### src/rtl/radix2_booth_multiplier.sv
// Sequential signed multiplier, one radix-2 Booth step per clock.
// Start loads operands; product and ready appear WIDTH cycles later.
module radix2_booth_multiplier #(
  parameter int WIDTH = 8
) (
  input  logic               clk,
  input  logic               rst,
  input  logic [WIDTH-1:0]   ina,
  input  logic [WIDTH-1:0]   inb,
  input  logic               start,
  output logic [2*WIDTH-1:0] out,
  output logic               ready
);

  localparam int CW = $clog2(WIDTH + 1);

  typedef enum logic {
    IDLE = 1'b0,
    BUSY = 1'b1
  } state_t;

  state_t             r_state;
  logic [WIDTH:0]     r_a;
  logic [WIDTH:0]     r_m;
  logic [WIDTH-1:0]   r_q;
  logic               r_q1;
  logic [CW-1:0]      r_cnt;
  logic [2*WIDTH-1:0] r_out;
  logic               r_ready;

  logic [WIDTH:0]     w_sum;
  logic               w_last;

  // A is one bit wider than the operands so A-M never overflows.
  always_comb begin
    w_sum = r_a;
    unique case ({r_q[0], r_q1})
      2'b01:   w_sum = r_a + r_m;
      2'b10:   w_sum = r_a - r_m;
      default: w_sum = r_a;
    endcase
  end

  assign w_last = (r_cnt == CW'(WIDTH - 1));

  always_ff @(posedge clk or posedge rst) begin
    if (rst) begin
      r_state <= IDLE;
      r_a     <= '0;
      r_m     <= '0;
      r_q     <= '0;
      r_q1    <= 1'b0;
      r_cnt   <= '0;
      r_out   <= '0;
      r_ready <= 1'b0;
    end else if (start) begin
      r_state <= BUSY;
      r_a     <= '0;
      r_m     <= {ina[WIDTH-1], ina};
      r_q     <= inb;
      r_q1    <= 1'b0;
      r_cnt   <= '0;
      r_ready <= 1'b0;
    end else begin
      unique case (r_state)
        IDLE: begin
          r_state <= IDLE;
        end
        BUSY: begin
          r_a   <= {w_sum[WIDTH], w_sum[WIDTH:1]};
          r_q   <= {w_sum[0], r_q[WIDTH-1:1]};
          r_q1  <= r_q[0];
          r_cnt <= r_cnt + CW'(1);
          if (w_last) begin
            // Low 2*WIDTH bits of the shifted {A,Q}.
            r_out   <= {w_sum[WIDTH-1:0], r_q[WIDTH-1:0]} >> 1
                       | {w_sum[WIDTH], {(2*WIDTH-1){1'b0}}};
            r_ready <= 1'b1;
            r_state <= IDLE;
          end
        end
        default: r_state <= IDLE;
      endcase
    end
  end

  assign out   = r_out;
  assign ready = r_ready;

endmodule

### config.mk
export PLATFORM = asap7
export DESIGN_NAME = radix2_booth_multiplier
export DESIGN_NICKNAME = d
export VERILOG_FILES = /design/src/rtl/radix2_booth_multiplier.sv
export SDC_FILE = /design/constraint.sdc
export NUM_CORES = 1
export LEC_CHECK = 0
export ABC_AREA = 1
export BUFFER_PORTS_ARGS = -buffer_cell BUFx2_ASAP7_75t_R
export CAP_MARGIN = 20
export CORE_MARGIN = 1.2
export CORE_UTILIZATION = 25
export CORNER = BC
export DETAILED_ROUTE_END_ITERATION = 16
export GPL_TIMING_DRIVEN = 0
export SLEW_MARGIN = 20
export SYNTH_ARGS = -nofsm -noshare
export SYNTH_HDL_FRONTEND = slang
export SYNTH_SLANG_ARGS = --single-unit
### constraint.sdc
# times in ps, capacitances in fF
create_clock -name clk -period 360 [get_ports clk]
set_clock_uncertainty 15 [all_clocks]
set_input_delay 108 -clock clk [delete_from_list [all_inputs] [get_ports clk]]
set_output_delay 108 -clock clk [all_outputs]
set_load 2 [all_outputs]
# Yosys cells after proc, flatten, opt, wreduce, memory -nomap -nowiden
# Cells that the tools add are included.
# word_totals
mem_count	0
out_inout_bits	17
mem_bits_ro	0
ramBits	0
latch_bits	0
inputBits	19
reg_bits	48
# op_classes
reduce_logical	4
div	0
eq_ne	3
shift	0
order_cmp	0
muxes	15
n_bitwise	3
n_mul	0
n_addsub	3
# op_table
operator	count
9-bit 2-to-1 mux	2
9-bit one-hot mux with 2 select lines	1
8-bit 2-to-1 mux	2
15-bit by 16-bit OR with 16-bit output	1
9-bit adder	1
9-bit subtractor	1
4-bit 2-to-1 mux	2
1-bit 2-to-1 mux	7
4-bit by 1-bit adder with 4-bit output, second input constant	1
4-bit by 3-bit == test with 1-bit output, second input constant	1
2-bit nonzero test	2
3-bit AND reduction	1
2-bit by 1-bit == test with 1-bit output, second input constant	1
2-bit == test, second input constant	1
1-bit NOT	2
1-bit one-hot mux with 2 select lines	1
2-bit AND reduction	1

# Logic depth before layout (Yosys ltp)
# Gate-level depths: netlist of run 1.
# logic_depth
ltp_word	4
depth_mapped	16
ltp_nobuf	16

# Worst setup path after synthesis of run 1
# OpenSTA, ideal clock, no wires.
# synth_timing
path_kind	flip-flop to flip-flop
from	register r_q[0]
to	register r_a[6]
t_arrival_ps	266.8
t_required_ps	329.6
slack_ps	62.8
path_stages_with_launch	14
path_buffers	0
path_cell_list	DFFASRHQNx1 -> INVx3 -> NAND2x2 -> NAND2x1 -> XOR2x2 -> FAx1 -> FAx1 -> INVx1 -> AND3x1 -> OAI21x1 -> OAI21x1 -> XOR2x1 -> AOI21x1 -> OAI21x1
# synth_via
elab_chain_cells	4
# synth_lines
item	line	text
from (decl)	25	logic [WIDTH-1:0] r_q;
from (signal assigned)	60	r_q <= inb;
from (signal assigned)	71	r_q <= {w_sum[0], r_q[WIDTH-1:1]};
2-bit == test or 2-bit by 1-bit == test with 1-bit output (tied branches)	37	unique case ({r_q[0], r_q1})
9-bit one-hot mux with 2 select lines *	37	
9-bit 2-to-1 mux *	65	unique case (r_state)
9-bit 2-to-1 mux *	56	end else if (start) begin
to (signal assigned)	70	r_a <= {w_sum[WIDTH], w_sum[WIDTH:1]};
to (decl)	23	logic [WIDTH:0] r_a;
# Every way passes the cells marked *; elsewhere a longest branch is shown, timed or not. The select of a mux whose other input is x is not followed.
# A chain may end at the register's enable or synchronous reset.

# Worst setup path after layout of run 1
# Ends and elaborated chain as after synthesis.

==> reports/qor.txt, run 1 <==
Via/cell ratio - 5.45
TritonCTS clock tree - built
Post-route ant nets - 0
Lkg Pwr - 0.0250 µW
DR pass1 iterations - 2
GRT overflow - 0
Share of layout cells above drive strength 1 - 0.221
Top-area cell type share of the netlist area - 0.404
R2R cell count - 13
Vias in the first global route - 2668
Final wirelength - 752 µm
Status - finished clean
Most used cell, CP - OAI21x1
Initial core utilization - 0.257
Total die area - 246 µm²
Initial DRC Count - 54
CP required - 374 ps
Placer congestion estimate - 0.532
Max-cap violations - 0
Unrepaired setup endpoints after global routing - false
CORE AREA - 171 µm²
# nets final - 436
Gr usage total - 0.0393
Reg2reg end - r_a[6]
Critical path data arrival time - 331 ps
Most frequent cells in the layout - INVx1 (59), DFFASRHQNx1 (47), TIEHIx1 (47)
Cts hold-fix bufs - 0
Critical path cell sequence - INVx3, NAND2x2, NAND2x1, XOR2x2, FAx1, FAx1, INVx1, AND3x1, OAI21x1, OAI21x1, XOR2x1, AOI21x1, OAI21x1
Synth-to-layout area growth - 18.6%
Final Hold Vio Count - 0
Top cells by area, synth - DFFASRHQNx1 (40%), NOR2x1 (7.9%), AO21x1 (6.1%)
Commonest non-fill, non-tap cell in the layout - INVx1
WS Path Type - reg -> reg
Endpoint type of the worst setup path - register
Skew-Pair Late Insertion Delay - 43 ps
Final Max Slew Viols - 0
Setup TNS Final - 0 ps
Peak supply drop - 2.05 mV
Overall power - 590 µW
Worst Hold End - r_a[5]
Post-synthesis sequential area ratio - 0.404
Global-route wire length before repair - 1270 µm
Vias - 2789
PostCTS Resize Cnt - 0
Avg Cell Area, Syn - 0.135 µm²
Reg clk slew, reported paths - 19 ps
Sink Count - 47
Finish-stage setup viols - 0
Final Util - 0.305
I/O Buffers - 34
Hold_sp - r_a[5]
ANT cells - 0
Die Ht - 15.7 µm
Clock Path Buffers - 2
Site Rows - 48
Avg WL per Cell - 1.47 µm
DRC - 0
TritonCTS Buffers - 5
Yosys warning total - 1
Root buffer cell - BUFx4
P per Cell Area - 11300 nW/µm²
Detailed Place HPWL - 609 µm
Cells after Synth - 328
Async S/R FF share, synth - 1.00
Slowest cell delay on critical path - 56 ps
# H-tree levels - 2
R2R Setup Slk - 44 ps
Max_slew headroom - 0.531
Leading area contributor after synthesis - DFFASRHQNx1
Final period util - 0.879
# IOs - 36
Pin count of the biggest net entering global routing - 48
Yosys reg bits - 47
Worst setup SP type - register
Post-CTS Setup Inserts - 0
Worst Hold Class - reg -> reg
Critical-path top delay cell - DFFASRHQNx1
Critical-path maximum fanout - 10
Synthesized area - 44.1 µm²
Min-Delay Path Depth - 1
Top FF cell, synth - DFFASRHQNx1
Startpoint of the worst register-to-register path - r_q[0]
Slew @ Worst Pin - 150 ps
Synth unique cells - 31
Max Freq - 3.16 GHz
Period minus WS final - 316 ps
Die width - 15.7 µm
==> area by class of cell <==
| cell class | instances | area (µm²) |
|---|---|---|
| sequential | 47 | 17.8 |
| clock buffer | 8 | 0.889 |
| timing repair buffer | 34 | 2.48 |
| inverter | 63 | 2.84 |
| tap | 96 | 2.80 |
| fill | 830 | 119 |
| tie | 47 | 2.06 |
| multi-input combinational | 201 | 21.9 |
| buffer | 16 | 1.53 |
==> cell usage after synthesis (9+ instances only) <==
cell and number:
INVx1 60, DFFASRHQNx1 47, NOR2x1 40, AO21x1 31, NAND2x1 22, AOI21x1 19, OAI21x1 16, AND3x1 11
AO22x1 9, BUFx2 9, NAND3x1 9
==> through the flow <==
step	cell area (µm²)	cells	setup WS (ps)	hold WS [ps]
2_1_floorplan	46.1	374	62.8	26.6
3_3_place_gp	51.4	504	49.7	29.7
3_5_place_dp	51.4	504	46.7	29.6
4_1_cts	52.3	512	43.0	30.4
5_1_grt	52.3	512	30.9	32.7
6_report	52.3	512	43.5	30.8
==> kinds of logic after synthesis <==
family / after synthesis / share of synthesized area
compound gates: 85 / 0.213
xor+xnor: 9 / 0.0330
fa+ha+maj: 2 / 0.00925
buf+inv: 79 / 0.0988
flops: 47 / 0.404
other cells: 1 / 0.000991
simple gates: 105 / 0.241
==> worst max-delay path by stage <==
| stage | from | to | slack [ps] | cells after the start |
|---|---|---|---|---|
| floorplan | r_q[0] | r_a[6] | 63 | 13 |
| global placement | r_q[0] | r_a[6] | 50 | 13 |
| detailed placement | r_q[0] | r_a[6] | 47 | 13 |
| CTS | r_q[0] | r_a[6] | 43 | 13 |
| global route | r_q[0] | r_a[6] | 31 | 13 |
| finish | r_q[0] | r_a[6] | 44 | 13 |
==> worst max-delay path: cells and delay by family, from the launching register on <==
kind            cells  cell delay [ps]
flops               1               56
compound gates      4               46
fa+ha+maj           2               61
buf+inv             2               24
simple gates        3               56
xor+xnor            2               42
==> routing by layer <==
layer  track usage  up-vias  wire, µm
M6               0        0         0
M4          0.0126       21        48
M3          0.0713       88       339
M5          0.0148        0        35
M7               0        -         0
M2          0.0942     1523       330
M1               -     1157         -
==> sequential cells by signal (all words and copies together), names as in the netlist <==
signal,cells
r_m,8
ready,1
r_a,8
r_q1,1
r_cnt,4
out,16
r_q,8
r_state,1
==> report_power, final <==
part / switching [µW] / internal (µW) / total, µW / leakage (µW)
clock network: 62.1 / 59.2 / 121 / 0.000696
registers: 17.8 / 177 / 194 / 0.00520
logic: 159 / 115 / 274 / 0.0191
total: 239 / 351 / 590 / 0.0250
(Power assumes the default switching activity.)
==> run 2, diff against run 1 <==
Settings changed: CTS_BUF_LIST set to BUFx4_ASAP7_75t_R BUFx8_ASAP7_75t_R BUFx16f_ASAP7_75t_R.
Clock period 360 ps to 340 ps, I/O delays scaled along.
==> reports/qor.txt, run 2 (synthesis results as in run 1) <==
TritonCTS Buffers - 5 (unchanged)
# IOs - 36 (unchanged)
Number of flip-flops in the largest register - 16 (unchanged)
Worst Hold Class - reg -> reg (unchanged)
Site Rows - 48 (unchanged)
Commonest non-fill, non-tap cell in the layout - INVx1 (unchanged)
Routed M4 length - 53 µm (was 48 µm)
Synth-to-layout area growth - 18.3% (was 18.6%)
Final wirelength - 753 µm (was 752 µm)
Vias - 2800 (was 2789)
Initial core utilization - 0.257 (unchanged)
Cts hold-fix bufs - 0 (unchanged)
Post-CTS Setup Inserts - 0 (unchanged)
Int Power - 359 µW (was 351 µW)
Max_slew headroom - 0.530 (was 0.531)
Pin count of the biggest net entering global routing - 48 (unchanged)
ANT cells - 0 (unchanged)
GRT overflow - 0 (unchanged)
Period minus WS final - 317 ps (was 316 ps)
M3 WL - 338 µm (was 339 µm)
# nets final - 436 (unchanged)
Share of layout cells above drive strength 1 - 0.221 (unchanged)
DR pass1 iterations - 4 (was 2)
Fillers - 829 (was 830)
Critical path data arrival time - 332 ps (was 331 ps)
Max-cap violations - 0 (unchanged)
WS Path Type - reg -> reg (unchanged)
Clock Path Buffers - 2 (unchanged)
Gr usage total - 0.0393 (about the same)
Critical-path maximum fanout - 10 (unchanged)
Final Max Slew Viols - 0 (unchanged)
Via/cell ratio - 5.47 (was 5.45)
Skew-Pair Late Insertion Delay - 44 ps (was 43 ps)
Peak supply drop - 2.34 mV (was 2.05 mV)
Switch Pwr - 254 µW (was 239 µW)
Worst setup SP type - register (unchanged)
Detailed Place HPWL - 609 µm (unchanged)
Initial DRC Count - 55 (was 54)
Sink Count - 47 (unchanged)
TritonCTS clock tree - built (unchanged)
Finish-stage setup viols - 0 (unchanged)
Die width - 15.7 µm (unchanged)
Final period util - 0.933 (was 0.879)
# H-tree levels - 2 (unchanged)
PostCTS Resize Cnt - 0 (unchanged)
Avg WL per Cell - 1.47 µm (about the same)
Global-route wire length before repair - 1270 µm (about the same)
Die Ht - 15.7 µm (unchanged)
Vias in the first global route - 2667 (was 2668)
Root buffer cell - BUFx4 (unchanged)
P per Cell Area - 11700 nW/µm² (was 11300 nW/µm²)
Comb power frac - 0.474 (was 0.465)
Setup TNS Final - 0 ps (unchanged)
Most frequent cells in the layout - INVx1 (59), DFFASRHQNx1 (47), TIEHIx1 (47) (unchanged)
Max Freq - 3.15 GHz (was 3.16 GHz)
Post-route ant nets - 0 (unchanged)
Unrepaired setup endpoints after global routing - false (unchanged)
Endpoint type of the worst setup path - register (unchanged)
Clock share of power - 0.190 (was 0.206)
WL M2 - 326 µm (was 330 µm)
I/O Buffers - 34 (unchanged)
Sequential power share - 0.336 (was 0.330)
Status - finished clean (unchanged)
Register Area - 17.8 µm² (unchanged)
Total die area - 246 µm² (unchanged)
Lkg Pwr - 0.0248 µW (was 0.0250 µW)
Overall power - 612 µW (was 590 µW)
Slew @ Worst Pin - 150 ps (about the same)
CP required - 354 ps (was 374 ps)
Reg clk slew, reported paths - 19 ps (about the same)
Placer congestion estimate - 0.532 (unchanged)
DRC - 0 (unchanged)
Final Hold Vio Count - 0 (unchanged)
Switching share of power - 0.414 (was 0.406)
Area of the multi-input gates - 21.9 µm² (unchanged)
CORE AREA - 171 µm² (unchanged)
[run 2: worst max-delay path: stages, from the launching register on]
cell         delay (ps)
DFFASRHQNx1          56
INVx3                13
NAND2x2              21
NAND2x1              15
XOR2x2               24
FAx1                 31
FAx1                 29
INVx1                11
AND3x1               20
OAI21x1              11
OAI21x1              13
XOR2x1               18
AOI21x1              12
OAI21x1              10
[run 2: per-layer routing]
layer / part of all wire / vias to the layer above / GRT usage
M1: - / 1157 / -
M2: 0.43 / 1517 / 0.0942
M3: 0.45 / 106 / 0.0712
M4: 0.070 / 20 / 0.0126
M5: 0.046 / 0 / 0.0148
M6: 0 / 0 / 0
M7: 0 / - / 0
[run 2: worst paths after layout]
kind / startpoint / to / cells past startpoint / slack, ps
max in group asynchronous: rst / r_a[7] / 2 / 207
max reg2reg: r_q[0] / r_a[6] / 13 / 23
min in group asynchronous: rst / out[2] / 2 / 76
min reg2reg: r_a[5] / r_a[5] / 1 / 31
min: r_a[5] / r_a[5] / 1 / 31
max: r_q[0] / r_a[6] / 13 / 23
[run 2: stage by stage]
stage	cells	hold slack, ps	worst slack (ps)	cell area, µm²	utilization
2_1_floorplan	374	26.6	42.8	46.1	-
3_3_place_gp	504	29.7	29.7	51.4	0.300
3_5_place_dp	504	29.6	26.7	51.4	0.300
4_1_cts	512	30.4	23.0	52.2	0.304
5_1_grt	512	32.7	10.9	52.2	0.304
6_report	512	30.9	22.7	52.2	0.304
[run 2: area by class of cell]
type | instances | share of cell area
plain buffers | 16 | 0.0293
clock buffers | 7 | 0.0137
clock inverters | 1 | 0.00112
inverters | 63 | 0.0545
multi-input cells | 201 | 0.420
flip-flops and latches | 47 | 0.341
well taps | 96 | 0.0536
tie cells | 47 | 0.0394
repair buffers | 34 | 0.0475
[run 2: power groups by stage]
| stage | logic (µW) | registers, µW | clock network, µW |
|---|---|---|---|
| floorplan | 260 | 208 | 0 |
| global placement | 290 | 211 | 0 |
| detailed placement | 293 | 210 | 0 |
| CTS | 293 | 206 | 118 |
| global route | 307 | 207 | 124 |
| finish | 290 | 206 | 116 |
